[src/rtl/maze_game_ctrl.sv]
// Game sequencer around maze_generator: restart, wait, then own the player.
// Ports: clk/rst, new_game, move_valid/move_dir, h_walls/v_walls, gen_busy in;
//        gen_rst, playing, player_row/col, move_ack, bump, win, level, moves out.
module maze_game_ctrl #(
  parameter int WIDTH    = 10,
  parameter int HEIGHT   = 15,
  parameter int MOVE_GAP = 4
) (
  input  logic                        clk,
  input  logic                        rst,
  input  logic                        new_game,
  input  logic                        move_valid,
  input  logic [1:0]                  move_dir,
  input  logic [WIDTH*(HEIGHT+1)-1:0] h_walls,
  input  logic [HEIGHT*(WIDTH+1)-1:0] v_walls,
  input  logic                        gen_busy,
  output logic                        gen_rst,
  output logic                        playing,
  output logic [3:0]                  player_row,
  output logic [3:0]                  player_col,
  output logic                        move_ack,
  output logic                        bump,
  output logic                        win,
  output logic [7:0]                  level,
  output logic [15:0]                 moves
);

  localparam int HW = WIDTH * (HEIGHT + 1);
  localparam int VW = HEIGHT * (WIDTH + 1);
  localparam int CW = (MOVE_GAP > 0) ? $clog2(MOVE_GAP + 1) : 1;
  localparam logic [CW-1:0] GAP = CW'(MOVE_GAP);
  localparam logic [3:0] EXIT_R = 4'(HEIGHT - 1);
  localparam logic [3:0] EXIT_C = 4'(WIDTH - 1);

  typedef enum logic [2:0] {
    S_GEN_RST,
    S_GEN_SETTLE,
    S_GEN_WAIT,
    S_PLAY,
    S_WIN
  } state_t;

  state_t          state;
  logic            rst_cnt;
  logic [CW-1:0]   cooldown;

  logic [HW-1:0]   hsh;
  logic [VW-1:0]   vsh;
  logic            blocked;
  logic [3:0]      nr;
  logic [3:0]      nc;

  // Wall lookup: shift the wall vector so the bit of interest lands at 0.
  // Border tests come first so a missing border bit never lets us leave.
  always_comb begin
    hsh     = '0;
    vsh     = '0;
    blocked = 1'b1;
    nr      = player_row;
    nc      = player_col;
    unique case (1'b1)
      (move_dir == 2'd0): begin
        hsh     = h_walls >> (int'(player_row) * WIDTH
                              + int'(player_col));
        blocked = (player_row == 4'd0) || hsh[0];
        nr      = player_row - 4'd1;
      end
      (move_dir == 2'd1): begin
        vsh     = v_walls >> (int'(player_row) * (WIDTH + 1)
                              + int'(player_col) + 1);
        blocked = (player_col == EXIT_C) || vsh[0];
        nc      = player_col + 4'd1;
      end
      (move_dir == 2'd2): begin
        hsh     = h_walls >> ((int'(player_row) + 1) * WIDTH
                              + int'(player_col));
        blocked = (player_row == EXIT_R) || hsh[0];
        nr      = player_row + 4'd1;
      end
      (move_dir == 2'd3): begin
        vsh     = v_walls >> (int'(player_row) * (WIDTH + 1)
                              + int'(player_col));
        blocked = (player_col == 4'd0) || vsh[0];
        nc      = player_col - 4'd1;
      end
      default: ;
    endcase
  end

  always_ff @(posedge clk or posedge rst) begin
    if (rst) begin
      state      <= S_GEN_RST;
      rst_cnt    <= 1'b0;
      cooldown   <= '0;
      gen_rst    <= 1'b1;
      playing    <= 1'b0;
      player_row <= 4'd0;
      player_col <= 4'd0;
      move_ack   <= 1'b0;
      bump       <= 1'b0;
      win        <= 1'b0;
      level      <= 8'd0;
      moves      <= 16'd0;
    end else begin
      move_ack <= 1'b0;
      bump     <= 1'b0;
      win      <= 1'b0;
      if (cooldown != '0)
        cooldown <= cooldown - CW'(1);
      if (new_game) begin
        state   <= S_GEN_RST;
        rst_cnt <= 1'b0;
        gen_rst <= 1'b1;
        playing <= 1'b0;
        level   <= 8'd0;
      end else begin
        case (state)
          S_GEN_RST: begin
            if (rst_cnt) begin
              state   <= S_GEN_SETTLE;
              rst_cnt <= 1'b0;
              gen_rst <= 1'b0;
            end else begin
              rst_cnt <= 1'b1;
            end
          end
          S_GEN_SETTLE: state <= S_GEN_WAIT;
          S_GEN_WAIT: begin
            if (!gen_busy) begin
              state      <= S_PLAY;
              playing    <= 1'b1;
              player_row <= 4'd0;
              player_col <= 4'd0;
              moves      <= 16'd0;
              cooldown   <= '0;
            end
          end
          S_PLAY: begin
            if (move_valid && cooldown == '0) begin
              cooldown <= GAP;
              if (blocked) begin
                bump <= 1'b1;
              end else begin
                move_ack   <= 1'b1;
                player_row <= nr;
                player_col <= nc;
                if (moves != 16'hFFFF)
                  moves <= moves + 16'd1;
                if (nr == EXIT_R && nc == EXIT_C) begin
                  state   <= S_WIN;
                  win     <= 1'b1;
                  playing <= 1'b0;
                  if (level != 8'hFF)
                    level <= level + 8'd1;
                end
              end
            end
          end
          S_WIN: begin
            state   <= S_GEN_RST;
            rst_cnt <= 1'b0;
            gen_rst <= 1'b1;
          end
          default: begin
            state   <= S_GEN_RST;
            rst_cnt <= 1'b0;
            gen_rst <= 1'b1;
          end
        endcase
      end
    end
  end

endmodule

[config.mk]
export PLATFORM = ihp-sg13g2
export DESIGN_NAME = maze_game_ctrl
export DESIGN_NICKNAME = d
export VERILOG_FILES = /design/src/rtl/maze_game_ctrl.sv
export SDC_FILE = /design/constraint.sdc
export NUM_CORES = 1
export LEC_CHECK = 0
export ABC_CLOCK_PERIOD_IN_PS = 3900
export BUFFER_PORTS_ARGS = -buffer_cell sg13g2_buf_4
export CORE_MARGIN = 35
export CORE_UTILIZATION = 35
export DETAILED_ROUTE_END_ITERATION = 6
export SLEW_MARGIN = 20
export SYNTH_ARGS = -nofsm -noshare
export SYNTH_HDL_FRONTEND = slang
export SYNTH_SLANG_ARGS = --single-unit
[constraint.sdc]
create_clock -name clk -period 3.9 [get_ports clk]
set_input_delay 0.975 -clock clk [delete_from_list [all_inputs] [get_ports clk]]
set_output_delay 0.975 -clock clk [all_outputs]
set_load 0.03 [all_outputs]
==> Word level (Yosys, flattened, before mapping) <==
Index checks and enable logic that the tools add are counted.
{ "word_totals": {"register_bits": 44, "output_inout_bits": 37, "elab_cells": 138, "input_bits": 332} }
{ "op_classes": {"bitwise_logic": 1, "mul": 3, "add_sub_neg": 12, "muxes": 58, "reduce_logical": 25, "n_eq_ne": 23, "shifts": 4} }
{ "ops": {"columns": ["operator", "count"], "rows": [
  ["$shr A165 B32 Y1", 1],
  ["$shr A165 B9 Y1", 1],
  ["$shr A160 B10 Y1", 1],
  ["$shr A160 B9 Y1", 1],
  ["$mux W16", 4],
  ["$mux W8", 6],
  ["$add A32 B2 Y32 const B", 1],
  ["$pmux W16 S2", 1],
  ["$pmux W4 S2", 4],
  ["$mux W3", 10],
  ["$mux W1", 22],
  ["$mux W4", 5],
  ["$reduce_and A5 Y1", 4],
  ["$add A8 B4 Y9", 2],
  ["$add A16 B1 Y16 const B", 1],
  ["$eq A4 B4 Y1 const B", 4],
  ["$ne A16 B16 Y1 const B", 1],
  ["$ne A3 B3 Y1 const B", 5],
  ["$pmux W3 S4", 1],
  ["$add A9 B4 Y10", 1],
  ["$ne A2 B2 Y1 const B", 5],
  ["$reduce_bool A2 Y1", 5],
  ["$add A4 B1 Y4 const B", 2],
  ["$add A8 B1 Y8 const B", 1],
  ["25 further kinds", 37]
]} }

==> Longest topological paths before layout <==
Gate-level depths: netlist of run 1.
{ "depth": {"word_depth": 10, "ltp_mapped": 24, "depth_no_buf": 13} }

==> Worst setup path before layout of run 1 <==
Ideal clock, no wire load.
{ "synth_timing": {"path_type": "register to register", "from": "register player_row[2]", "to": "register player_row[3]", "period_less_slack_ps": 2774, "slack_ps": 1126, "required_time_ps": 3778, "arrival_time_ps": 2651, "stages_incl_launch_ff": 23, "setup_time_ps": 122, "path_cell_list": "dfrbpq_1 buf_8 nor2b_2 buf_4 mux2_1 buf_8 and3_1 buf_4 o21ai_1 buf_2 nand2_2 buf_4 mux4_1 mux4_1 and3_1 or4_1 a221oi_1 buf_2 nand2_2 buf_8 a21oi_2 buf_8 mux2_1"} }
{ "synth_via": {"elab_chain_len": 8} }
{ "synth_lines": {"columns": ["element", "line", "source"], "rows": [
  ["start: declaration", "19", "output logic [3:0] player_row,"],
  ["start signal: assignment", "145", "player_row <= nr;"],
  ["$mul A4 B4 Y8 or $add A4 B1 Y5 (tied branches)", "69, 81, 75", null],
  ["$add A8 B4 Y9 or $mul A5 B3 Y8 (tied branches)", "70, 82, 75", null],
  ["$add A32 B2 Y32 or $add A9 B4 Y10 (tied branches)", "70, 76", null],
  ["$shr A165 B32 Y1 or $shr A160 B10 Y1 (tied branches)", "69, 75", null],
  ["$logic_or A1 B1 Y1, on equally long branches", "71, 77", null],
  ["$pmux W1 S4", "61", "unique case (1'b1)"],
  ["$ne A2 B2 Y1 (no source line)", null, null],
  ["$reduce_and A5 Y1 (no source line)", null, null]
]} }
Several ways; a longest one is shown, not always the timed one. The select of a mux whose other input is x is not followed.
A chain may end at the register's enable or synchronous reset.

==> Worst setup path after layout of run 1 <==
{ "layout_timing": {"from": "register player_row[2]", "to": "register moves[0]"} }
{ "layout_via": {"elab_chain_len": 8} }
{ "layout_lines": {"columns": ["element", "line", "source"], "rows": [
  ["$mul A4 B4 Y8 or $add A4 B1 Y5 (tied branches)", "69, 81, 75", null],
  ["$add A8 B4 Y9 or $mul A5 B3 Y8 (tied branches)", "70, 82, 75", null],
  ["$add A32 B2 Y32 or $add A9 B4 Y10 (tied branches)", "70, 76", null],
  ["$shr A165 B32 Y1 or $shr A160 B10 Y1 (tied branches)", "69, 75", null],
  ["$logic_or A1 B1 Y1, on equally long branches", "71, 77", null],
  ["$pmux W1 S4 *", "61", null],
  ["$ne A2 B2 Y1 (no source line) *", null, null],
  ["$reduce_and A6 Y1 (no source line) *", null, null],
  ["end signal: assignment", "148", "moves <= moves + 16'd1;"],
  ["end: declaration", "25", "output logic [15:0] moves"]
]} }
Every way passes the cells marked *; elsewhere a longest branch is shown, timed or not.

==> results summary, run 1 <==
Routability-driven placement finished with a final weighted congestion of 0.621. The Metal4 routed wirelength came out at 2950 um. The root buffer cell is sg13g2_buf_8. For this run, the post-layout net count is 2258. In this run the critical register-to-register path is launched from player_row[2]. The maximum net fanout on the critical path came out at 8. Setup repair after global routing left no endpoint under its margin. The post-route total power came out at 7.87 mW. The fraction of the cycle the final worst path needs is 91.0%. The final critical-path required period is 3.55 ns. The timing-limited maximum frequency is 282 MHz. The highest routed metal layer is Metal5. The leakage component of the power came out at 2440 nW. The final cell utilization of the core is 43.2%.

The total die area came out at 105000 um^2. The detailed-route wire length per cell came out at 40.2 um. The growth of design area from synthesis to finish came out at 20.7%. The max-cap check violation count came out at 0.

The peak supply drop came out at 5470 uV. The number of flip-flops and latches in the synthesized netlist is 44. The path class of the tightest hold or removal check is reg -> reg. STA classifies the critical path startpoint as a register. The number of instances in the synthesized netlist came out at 1557. The cell area that synthesis handed to floorplanning was 22700 um^2. The critical path in this run is classified as reg -> reg. The clock share of power came out at 3.7%. The hold-critical path endpoint is gen_rst. The cell that appears most often on the critical path is sg13g2_buf_1. The total CTS buffers is 9. In this run the number of H-tree levels came out at 3. The via count of the first global-routing pass is 14000.

After floorplanning, the core was divided into 66 placement rows. After detailed routing, the wire length on Metal2 is 37800 um. The logic depth of the worst register-to-register path came out at 16.

The cell-internal power is 4.44 mW. The total power divided by cell area is 287 nW/um^2. The largest net degree at the start of global routing is 9. The peak per-stage delay on the critical path is 0.37 ns. The vertical die dimension came out at 325 um. The net switching component of the power came out at 3.43 mW. The total number of clock tree sinks is 44. The number of buffer and inverter instances along the worst setup path is 4. For this run, design rule violations remaining after detail routing come to 0.

The final hold violation count is 0. The share of layout cells above drive strength 1 is 22.9%. Summed over all layers, the global routing overflow is 0.

In the synthesized netlist the dominant register cell turns out to be sg13g2_dfrbpq_1. Once detail routing completed, the nets flagged for antenna violations numbered 0. The worst setup path is captured at a register. The worst setup slack for register-to-register paths is 0.35 ns.

The clock skew after layout came out at 0.00490 ns. The effective utilization at floorplan is 35.8%. Clock-pin slew was measured on the worst setup and hold paths at 0.03 ns. The total length of routed wires is 77500 um.

The detailed-routed wire length on Metal3 is 36700 um. The half-perimeter wire length of the detailed placement result is 68000 um. The maximum count of clock buffers along a single path came out at 2. The starting DRC count in detailed routing came out at 865. The switching power as a share of total power came out at 43.5%.

Traced cell by cell, the critical path runs through buf_1, xor2_1, buf_1, a21oi_1, nor2_2, nand3_1, nand2_1, mux2_1, a221oi_1, nand4_1, a221oi_1, buf_2, nand2_2, a21oi_2, buf_1, a22oi_1. The startpoint of the worst hold path is gen_rst. The number of diodes added for antenna fixing is 0. The total of cells resized after clock tree synthesis came out at 0. The initial antenna violation count is 0. Adding up every negative setup slack in the final design gives 0 ns. The data required time of the critical path came out at 3.94 ns.

Counting instances, the worst hold path has a depth of 2. The first global-routing pass estimated 112000 um of wire. The number of distinct library cells after synthesis came out at 41. Setup violations remaining at the end of the flow were counted as 0.

The sequential area share after synthesis came out at 9.49%. The worst flop-to-flop path endpoint is moves[0]. The tap cell count is 0. For this run, the detailed router's first-pass iteration total came to 5.

The tightest slew margin relative to the limit came out at 74.8%. The number of max-fanout violations in the final report is 0. The number of filler instances in the final layout came out at 3911. The detailed-route vias per instance is 7.12. Synthesis produced a netlist with a net count of 1889. The average size of a mapped cell came out at 14.6 um^2. The setup slack after layout is 0.352 ns.

The area of the core region came out at 63500 um^2. For this design, the slowest cell found on the critical path is sg13g2_nand3_1. The logic gate share of total power is 86.6%. Leaving out fill and tap cells, the most frequent cells in the layout are sg13g2_buf_4 (371), sg13g2_buf_1 (168), sg13g2_mux2_1 (165), sg13g2_mux4_1 (150), sg13g2_a21oi_1 (134). The share of total power in sequential cells is 9.7%. The number of vias after detailed routing is 13700. The slew at the pin closest to its max-slew limit came out at 0.632 ns. For the worst-skew pair, the clock arrives at the later sink with an insertion delay of 0.18 ns. The cell family contributing the most delay on the critical path is simple AND/OR/NAND/NOR gates. The flow ran to the end, and the final reports show no timing, DRC or antenna violations. The overall track demand over capacity in global routing came out at 9.19%.

In this run the tool buffered the top-level ports with 368 buffer cells. Data arrives at the worst endpoint at 3.59 ns. The Yosys warning count is 1. The number of placed I/O pins is 369.

TritonCTS built the clock tree. The worst hold margin is 0.296 ns. The leading cell type in the layout, fill and taps excluded is sg13g2_buf_4. The overall die width is 325 um. The max-slew violation total from the final report came out at 0. The worst setup slack after placement is 0.137 ns.
[cell type report]
type,count,area [um^2],area share [%]
inverter,57,318,1.16
multi-input combinational,1238,17700,64.7
timing repair buffer,576,6970,25.4
clock inverter,4,21.8,0.0794
sequential,44,2160,7.86
clock buffer,9,212,0.774
[routing by layer]
metal   vias to the layer above  GRT usage (%)
Metal1                     6690              -
Metal2                     6584           21.5
Metal3                      439           15.5
Metal4                        6          0.327
Metal5                        -              0
[power groups by stage]
stage | clock (mW) | combinational (mW) | sequential (mW)
2_1_floorplan | 0 | 5.38 | 0.771
6_report | 0.294 | 6.82 | 0.761
3_3_place_gp | 0 | 6.62 | 0.766
5_1_grt | 0.314 | 7.22 | 0.772
4_1_cts | 0.296 | 6.72 | 0.763
3_5_place_dp | 0 | 6.70 | 0.767
[through the flow]
step | cell area, um^2 | cells
2_1_floorplan | 22700 | 1557
3_3_place_gp | 27100 | 1910
3_5_place_dp | 27100 | 1910
4_1_cts | 27400 | 1923
5_1_grt | 27400 | 1928
6_report | 27400 | 1928
[worst max path at each step]
stage	from	end	slack, ns	depth (start not counted)
CTS	player_row[1]	moves[0]	0.11	16
global placement	player_row[1]	moves[2]	0.20	16
finish	player_row[2]	moves[0]	0.35	16
global route	player_row[1]	moves[0]	0.09	17
detailed placement	player_row[1]	moves[0]	0.14	16
floorplan	player_row[2]	player_row[3]	1.13	22
[worst reg2reg max path, stage delays in order (launching register included)]
cell             delay, ns
sg13g2_dfrbpq_1       0.22
sg13g2_buf_1          0.21
sg13g2_xor2_1         0.23
sg13g2_buf_1          0.20
sg13g2_a21oi_1        0.13
sg13g2_nor2_2         0.18
sg13g2_nand3_1        0.37
sg13g2_nand2_1        0.30
sg13g2_mux2_1         0.24
sg13g2_a221oi_1       0.15
sg13g2_nand4_1        0.19
sg13g2_a221oi_1       0.17
sg13g2_buf_2          0.14
sg13g2_nand2_2        0.11
sg13g2_a21oi_2        0.21
sg13g2_buf_1          0.25
sg13g2_a22oi_1        0.12
[cell families after synthesis]
| group | after synthesis | synth area share [%] |
|---|---|---|
| AND/OR/NAND/NOR | 557 | 22.4 |
| AO/OA/AOI/OAI | 328 | 14.9 |
| multiplexers | 315 | 38.4 |
| buffers and inverters | 275 | 12.4 |
| flip-flops | 44 | 9.49 |
| XOR/XNOR | 38 | 2.43 |
[cell usage after synthesis, types with 19 or more instances]
cell             count  area [um^2]
sg13g2_nand2_1      92          668
sg13g2_a21oi_1     134         1220
sg13g2_o21ai_1      86          780
sg13g2_nand3_1      45          408
sg13g2_xnor2_1      27          392
sg13g2_dfrbpq_1     44         2160
sg13g2_buf_1        79          573
sg13g2_buf_8        21          495
sg13g2_nor3_1       53          481
sg13g2_inv_1        55          299
sg13g2_buf_2        80          726
sg13g2_a221oi_1     37          537
sg13g2_mux2_1      165         2990
sg13g2_nor2b_1      23          209
sg13g2_mux4_1      150         5720
sg13g2_a21o_1       22          279
sg13g2_nand4_1      19          207
sg13g2_and2_1       73          662
sg13g2_nand2b_1     35          318
sg13g2_a22oi_1      40          434
sg13g2_nor2_1      106          769
sg13g2_buf_4        33          479
[registers in the layout (all words and copies together), names as in the netlist]
name        flops
player_row      4
move_ack        1
gen_rst         1
player_col      4
level           8
state           3
rst_cnt         1
bump            1
playing         1
win             1
moves          16
cooldown        3
[timing repair]
item,4_1_cts,5_1_grt
setup buffers,0,5
setup endpoints to repair,0,28
hold buffers,0,0
(Power assumes the default switching activity.)
==> inputs of run 2 (changes only) <==
--- a/config.mk
+++ b/config.mk
@@ -7,3 +7,2 @@
 export LEC_CHECK = 0
-export ABC_CLOCK_PERIOD_IN_PS = 3900
 export BUFFER_PORTS_ARGS = -buffer_cell sg13g2_buf_4
--- a/constraint.sdc
+++ b/constraint.sdc
@@ -3,2 +3,2 @@
 set_output_delay 0.975 -clock clk [all_outputs]
-set_load 0.03 [all_outputs]
+set_load 0.05 [all_outputs]
==> results summary, run 2 (synthesis gave the netlist of run 1 again) <==
The flow ran to the end, and the final reports show no timing, DRC or antenna violations. The clock skew after layout is 0.00504 ns (+0.000136 ns). The final critical-path required period came out at 3.58 ns (+0.0288 ns). The total die area is 105000 um^2 (unchanged). The worst flop-to-flop path endpoint is player_col[0]. The tap cell count is 0 (unchanged). The number of max-fanout violations in the final report came out at 0 (unchanged). The count of input and output buffers is 368 (unchanged). The number of buffer and inverter instances along the worst setup path was 5 (+1).

The number of buffers inserted by hold repair at cts is 0 (unchanged). The peak supply drop came out at 6560 uV (+20%). Setup repair after global routing left no endpoint under its margin. The overall track demand over capacity in global routing is 9.12% (-0.067 points). The sum of overflow across all layers after global routing was 0 (unchanged). The fraction of the cycle the final worst path needs is 91.7% (+0.74 points). The startpoint identified for the worst register-to-register timing path is player_row[1]. The share of layout cells above drive strength 1 is 22.9% (about the same).

The clock latency at the later pin of the worst-skew pair came out at 0.18 ns (about the same). The number of H-tree branching levels came out at 3 (unchanged). The detailed-route wire length per cell is 39.9 um (-0.73%).

The max-cap check violation count came to 0 (unchanged). The clock-pin slew reported for the worst setup and hold paths after clock tree synthesis came out at 0.03 ns (about the same). The logic depth of the worst register-to-register path was 18 (+2). The flip-flop count of the largest register after layout came to 16 (unchanged). The total of cells resized after clock tree synthesis came out at 0 (unchanged). The area of the core region is 63500 um^2 (unchanged). In this run the worst hold path is classified as reg -> reg. The maximum net fanout on the critical path is 8 (unchanged). The detailed-routed wire length on Metal3 came out at 36400 um (-0.80%). The post-detailed-route DRC marker count came out at 0 (unchanged). The total setup violations reported at the end of the flow is 0 (unchanged).

The slew at the pin closest to its max-slew limit came out at 0.669 ns (+0.0365 ns). The Metal2 wire length came to 36400 um (-3.8%). More flip-flops sit in one register than any other, and that register is moves. The category of the critical setup timing path is reg -> reg. The path with the worst hold slack has its endpoint at gen_rst. The max-slew violation total from the final report came out at 0 (unchanged). The largest net degree at the start of global routing is 9 (unchanged).

The Metal4 routed wirelength came out at 3980 um (+35%). From synthesis to final layout, the design area changed by 20.5%. The overall die width came to 325 um (unchanged). The post-CTS setup-driven buffer insertion count is 0 (unchanged).

The total number of clock tree sinks came out at 44 (unchanged). TritonCTS built the clock tree. The worst endpoint data arrival time is 3.63 ns (+0.04 ns). Tracing the worst setup path back leads to its startpoint at player_row[1].

The largest registers in the layout are moves: 16 flops, level: 8 flops. The hold path depth is 2 (unchanged). For this design, the slowest cell found on the critical path is sg13g2_nor2b_1. The vertical die dimension came out at 325 um (unchanged). The global placer's final weighted congestion came out at 0.616 (-0.85%). The final setup TNS is 0 ns (unchanged). The detailed-route vias per instance is 7.09 (-0.35%). The initial antenna violation count was 0 (unchanged).

The number of diodes added for antenna fixing is 0 (unchanged). The most frequent cell on the critical path is sg13g2_buf_1. The final hold violation count is 0 (unchanged).

The final antenna-violating net count came out at 0 (unchanged). The via count of the first global-routing pass came out at 14000 (+0.26%). The effective utilization at floorplan was 35.8% (unchanged). STA classifies the critical path endpoint as a register. The row count is 66 (unchanged). The maximum count of clock buffers along a single path is 2 (unchanged). The number of vias after detailed routing is 13600 (-0.56%). In this run the most critical hold path is launched from gen_rst. The global-route wire length before repair came to 111000 um (-0.84%). The root buffer cell is sg13g2_buf_8.

The data required time of the critical path came out at 3.95 ns (about the same). The number of placed I/O pins is 369 (unchanged). The peak per-stage delay on the critical path came out at 0.33 ns (-0.04 ns). The leakage component of the power came out at 2440 nW (about the same). The total power divided by cell area came out at 287 nW/um^2 (-0.13%). The worst setup slack for register-to-register paths is 0.32 ns (-0.03 ns).

The signal on the critical path passes through buf_1, nor2b_1, a22oi_1, and3_1, o21ai_1, buf_1, buf_1, nand3_1, and4_1, a221oi_1, o21ai_1, or4_1, a221oi_1, buf_2, buf_1, nand3_1, or2_1, a22oi_1. The total length of routed wires came out at 76800 um (-0.94%). The worst hold margin came out at 0.302 ns (+0.00605 ns). The half-perimeter wire length of the detailed placement result came to 67700 um (-0.49%). The starting DRC count in detailed routing was 907 (+4.9%).

STA classifies the critical path startpoint as a register. Leaving out fill and tap cells, the most frequent cells in the layout are sg13g2_buf_4 (370), sg13g2_mux2_1 (165), sg13g2_buf_1 (165), sg13g2_mux4_1 (150), sg13g2_a21oi_1 (134). The total number of nets in the final design came to 2254 (-0.18%). The library cell used most frequently in the layout, excluding fill and tap cells, is sg13g2_buf_4.

The post-route non-filler standard cell count is 1924 (-0.21%). The cell family contributing the most delay on the critical path is simple AND/OR/NAND/NOR gates. The timing-limited maximum frequency is 280 MHz (-0.81%). The number of instances in the placed design was 1910 (unchanged). The iteration count of the initial detailed-routing pass is 5 (unchanged). The tightest slew margin relative to the limit is 73.3% (-1.5 points). The total CTS buffers is 9 (unchanged). The highest layer touched by signal routing is Metal5.
## run 2: how the worst max path moves through the flow
stage / cells past startpoint / to / slack (ns)
4_1_cts: 15 / moves[2] / 0.07
3_3_place_gp: 15 / moves[2] / 0.22
3_5_place_dp: 15 / moves[2] / 0.10
2_1_floorplan: 22 / player_row[3] / 1.05
6_report: 18 / player_col[0] / 0.32
5_1_grt: 18 / moves[2] / 0.02
## run 2: tightest hold or removal path: cells and delay by family, from the launching register on
family / cells / cell delay [ns]
DFF: 1 / 0.18
AOI/OAI and AO/OA: 1 / 0.05
and+or+nand+nor: 1 / 0.04
## run 2: metal layers
metal | track usage (%) | up-vias
Metal1 | - | 6672
Metal5 | 0 | -
Metal3 | 15.5 | 475
Metal4 | 0.458 | 6
Metal2 | 21.1 | 6489
## run 2: area by class of cell
class,instances,area (um^2)
clock buffers,9,212
clock inverters,4,21.8
fillers,3914,36100
inverters,57,318
multi-input cells,1238,17700
flip-flops and latches,44,2160
repair buffers,572,6930
## run 2: metrics by stage
stage	total power, mW	setup slack, ns	utilization [%]	area [um^2]
final	7.85	0.323	43.1	27400
after global routing	8.32	0.0193	43.1	27400
after CTS	7.79	0.0656	43.1	27400
after detailed placement	7.47	0.105	42.8	27100
after global placement	7.40	0.218	42.8	27100
after floorplan	6.19	1.05	-	22700
## run 2: power by group
part,switching (mW),internal [mW],total (mW)
Sequential,0.0628,0.698,0.761
Clock,0.123,0.173,0.298
Combinational,3.23,3.56,6.79
==> inputs of run 3 (changes only) <==
Settings changed: CELL_PAD_IN_SITES_DETAIL_PLACEMENT from default to 0, CELL_PAD_IN_SITES_GLOBAL_PLACEMENT from default to 1, CORE_ASPECT_RATIO from default to 0.75, PLACE_DENSITY_LB_ADDON from default to 0.1.
==> results summary, run 3 (synthesis gave the netlist of run 1 again) <==
The total power divided by cell area is 296 nW/um^2 (+3.2%). The global routing stage identified its most utilized layer as Metal2. The slew at the pin closest to its max-slew limit was 0.500 ns (-0.169 ns). The worst setup slack after placement is 0.205 ns (+0.100 ns).

The hold path depth was 2 (unchanged). The area used by multi-input combinational logic is 17700 um^2 (about the same). The tap cell count came out at 0 (unchanged). The share of layout cells above drive strength 1 came to 22.8% (-0.12 points). The instance area after placement is 27400 um^2 (+0.83%).

The min-delay analysis places its worst path in the category reg -> reg. The number of diodes added for antenna fixing came out at 0 (unchanged). The number of vias after detailed routing came to 13400 (-1.5%). The setup slack after layout was 0.374 ns (+0.0515 ns).

The detailed-route vias per instance came out at 6.88 (-2.9%). The fraction of the cycle the final worst path needs came to 90.4% (-1.3 points). The initial antenna violation count is 0 (unchanged). The top cell types in the final layout, fill and taps aside, are sg13g2_buf_4 (371), sg13g2_buf_1 (190), sg13g2_mux2_1 (165), sg13g2_mux4_1 (150), sg13g2_a21oi_1 (134). The largest net degree at the start of global routing is 9 (unchanged).

The number of instances in the placed design is 1932 (+1.2%). The register with the most flip-flops is moves. The worst endpoint data arrival time came to 3.55 ns (-0.08 ns). The leakage component of the power came to 2390 nW (-2.0%). The CTS tree is built.

The half-perimeter wire length of the detailed placement result is 72900 um (+7.8%). The area of the core region is 63300 um^2 (-0.27%). The maximum count of clock buffers along a single path was 2 (unchanged). The growth of design area from synthesis to finish came out at 22.8%. The root buffer cell is sg13g2_buf_16. The number of filler instances in the final layout is 3990 (+1.9%).

The final critical-path required period is 3.53 ns (-0.0515 ns). The category of the critical setup timing path is reg -> reg. The clock latency at the later pin of the worst-skew pair came out at 0.16 ns (-0.02 ns). The post-route total power is 8.25 mW (+5.1%). The worst hold margin is 0.294 ns (-0.00783 ns). The final hold violation count came to 0 (unchanged). The number of H-tree branching levels came to 3 (unchanged). The data required time of the critical path is 3.93 ns (-0.02 ns). The Metal3 routing resource usage after global routing was 15.0% (-0.53 points). The sum of overflow across all layers after global routing is 0 (unchanged).

The tightest slew margin relative to the limit came out at 80.1% (+6.7 points). The largest registers in the layout are moves: 16 flops, level: 8 flops. The number of buffers inserted by hold repair at cts is 0 (unchanged). The global-route Metal4 utilization came to 0.397% (-0.060 points). The number of max-fanout violations in the final report came to 0 (unchanged). The clock skew after layout came to 0.00198 ns (-0.00305 ns). The overall track demand over capacity in global routing was 9.82% (+0.70 points). The iteration count of the initial detailed-routing pass came out at 5 (unchanged). The total number of nets in the final design is 2282 (+1.2%). The timing-limited maximum frequency came out at 284 MHz (+1.5%). The total length of routed wires is 82300 um (+7.3%). The max-slew violation total from the final report came out at 0 (unchanged).

The max-cap check violation count came out at 0 (unchanged). The final antenna-violating net count came out at 0 (unchanged). The final design instance area without fill came out at 27900 um^2 (+1.9%). The leading cell type in the layout, fill and taps excluded is sg13g2_buf_4. The effective utilization at floorplan came out at 35.9% (+0.098 points). The Metal2 usage is 24.9% (+3.8 points). The total setup violations reported at the end of the flow came out at 0 (unchanged).

The post-route non-filler standard cell count is 1952 (+1.5%). The row count is 57 (-14%). The worst setup path is launched from a register. The maximum net fanout on the critical path is 8 (unchanged). The sequential standard cell area came to 2160 um^2 (unchanged). The via count of the first global-routing pass came to 14100 (+0.31%).

The flow ran to the end, and the final reports show no timing, DRC or antenna violations. STA classifies the critical path endpoint as a register. The final setup TNS came out at 0 ns (unchanged). The logic depth of the worst register-to-register path is 17 (-1).

The count of input and output buffers is 368 (unchanged). The total number of clock tree sinks came out at 44 (unchanged). Setup repair after global routing left no endpoint under its margin.

The total die area is 106000 um^2 (+0.35%). The overall die width is 364 um (+12%). The post-detailed-route DRC marker count is 0 (unchanged). The detailed-route wire length per cell is 42.2 um (+5.7%). The clock-pin slew reported for the worst setup and hold paths after clock tree synthesis is 0.02 ns (about the same). The peak supply drop was 8550 uV (+30%). The final cell utilization of the core is 44.1% (+0.92 points). The global placer's final weighted congestion came to 0.550 (-11%). The flip-flop count of the largest register after layout came out at 16 (unchanged).

The total CTS buffers is 9 (unchanged). The number of placed I/O pins came out at 369 (unchanged). The starting DRC count in detailed routing is 782 (-14%). The vertical die dimension came to 291 um (-11%). The global-route wire length before repair is 117000 um (+5.8%).
## run 3: layout make-up
cell class                 count  share of cell area, %
clock buffer                   9                   1.46
clock inverter                 4                 0.0781
inverter                      57                   1.14
multi-input combinational   1238                   63.6
sequential                    44                   7.73
timing repair buffer         600                   25.9
## run 3: worst paths after layout
check	from	to	slack [ns]
max	player_row[1]	player_col[0]	0.37
min reg2reg	gen_rst	gen_rst	0.29
min in group asynchronous	rst	level[1]	1.16
max reg2reg	player_row[1]	player_col[0]	0.37
min	gen_rst	gen_rst	0.29
max in group asynchronous	rst	player_col[3]	2.18
## run 3: layer usage
layer	wire (um)	share of wire, %
Metal5	12	0.015
Metal4	2640	3.2
Metal3	34500	42
Metal2	45200	55
## run 3: timing repair
| action | CTS | global route |
|---|---|---|
| setup buffers | 0 | 7 |
| endpoints found under the setup margin | 0 | 29 |
| gates resized for setup | 0 | 1 |
## run 3: critical path, cell delays in order (launching register included)
cell	delay (ns)
sg13g2_dfrbpq_1	0.27
sg13g2_buf_4	0.18
sg13g2_buf_1	0.14
sg13g2_a21o_1	0.13
sg13g2_o21ai_1	0.06
sg13g2_xnor2_1	0.37
sg13g2_buf_1	0.32
sg13g2_mux4_1	0.20
sg13g2_mux4_1	0.25
sg13g2_nand3_1	0.07
sg13g2_nand2_1	0.07
sg13g2_nor3_1	0.14
sg13g2_a21oi_1	0.13
sg13g2_a221oi_1	0.39
sg13g2_buf_2	0.23
sg13g2_nand3_1	0.19
sg13g2_or2_1	0.15
sg13g2_a22oi_1	0.09
## run 3: where the power goes
part / switching, mW / internal [mW]
combinational: 3.36 / 3.65
sequential: 0.0580 / 0.699
clock: 0.149 / 0.338
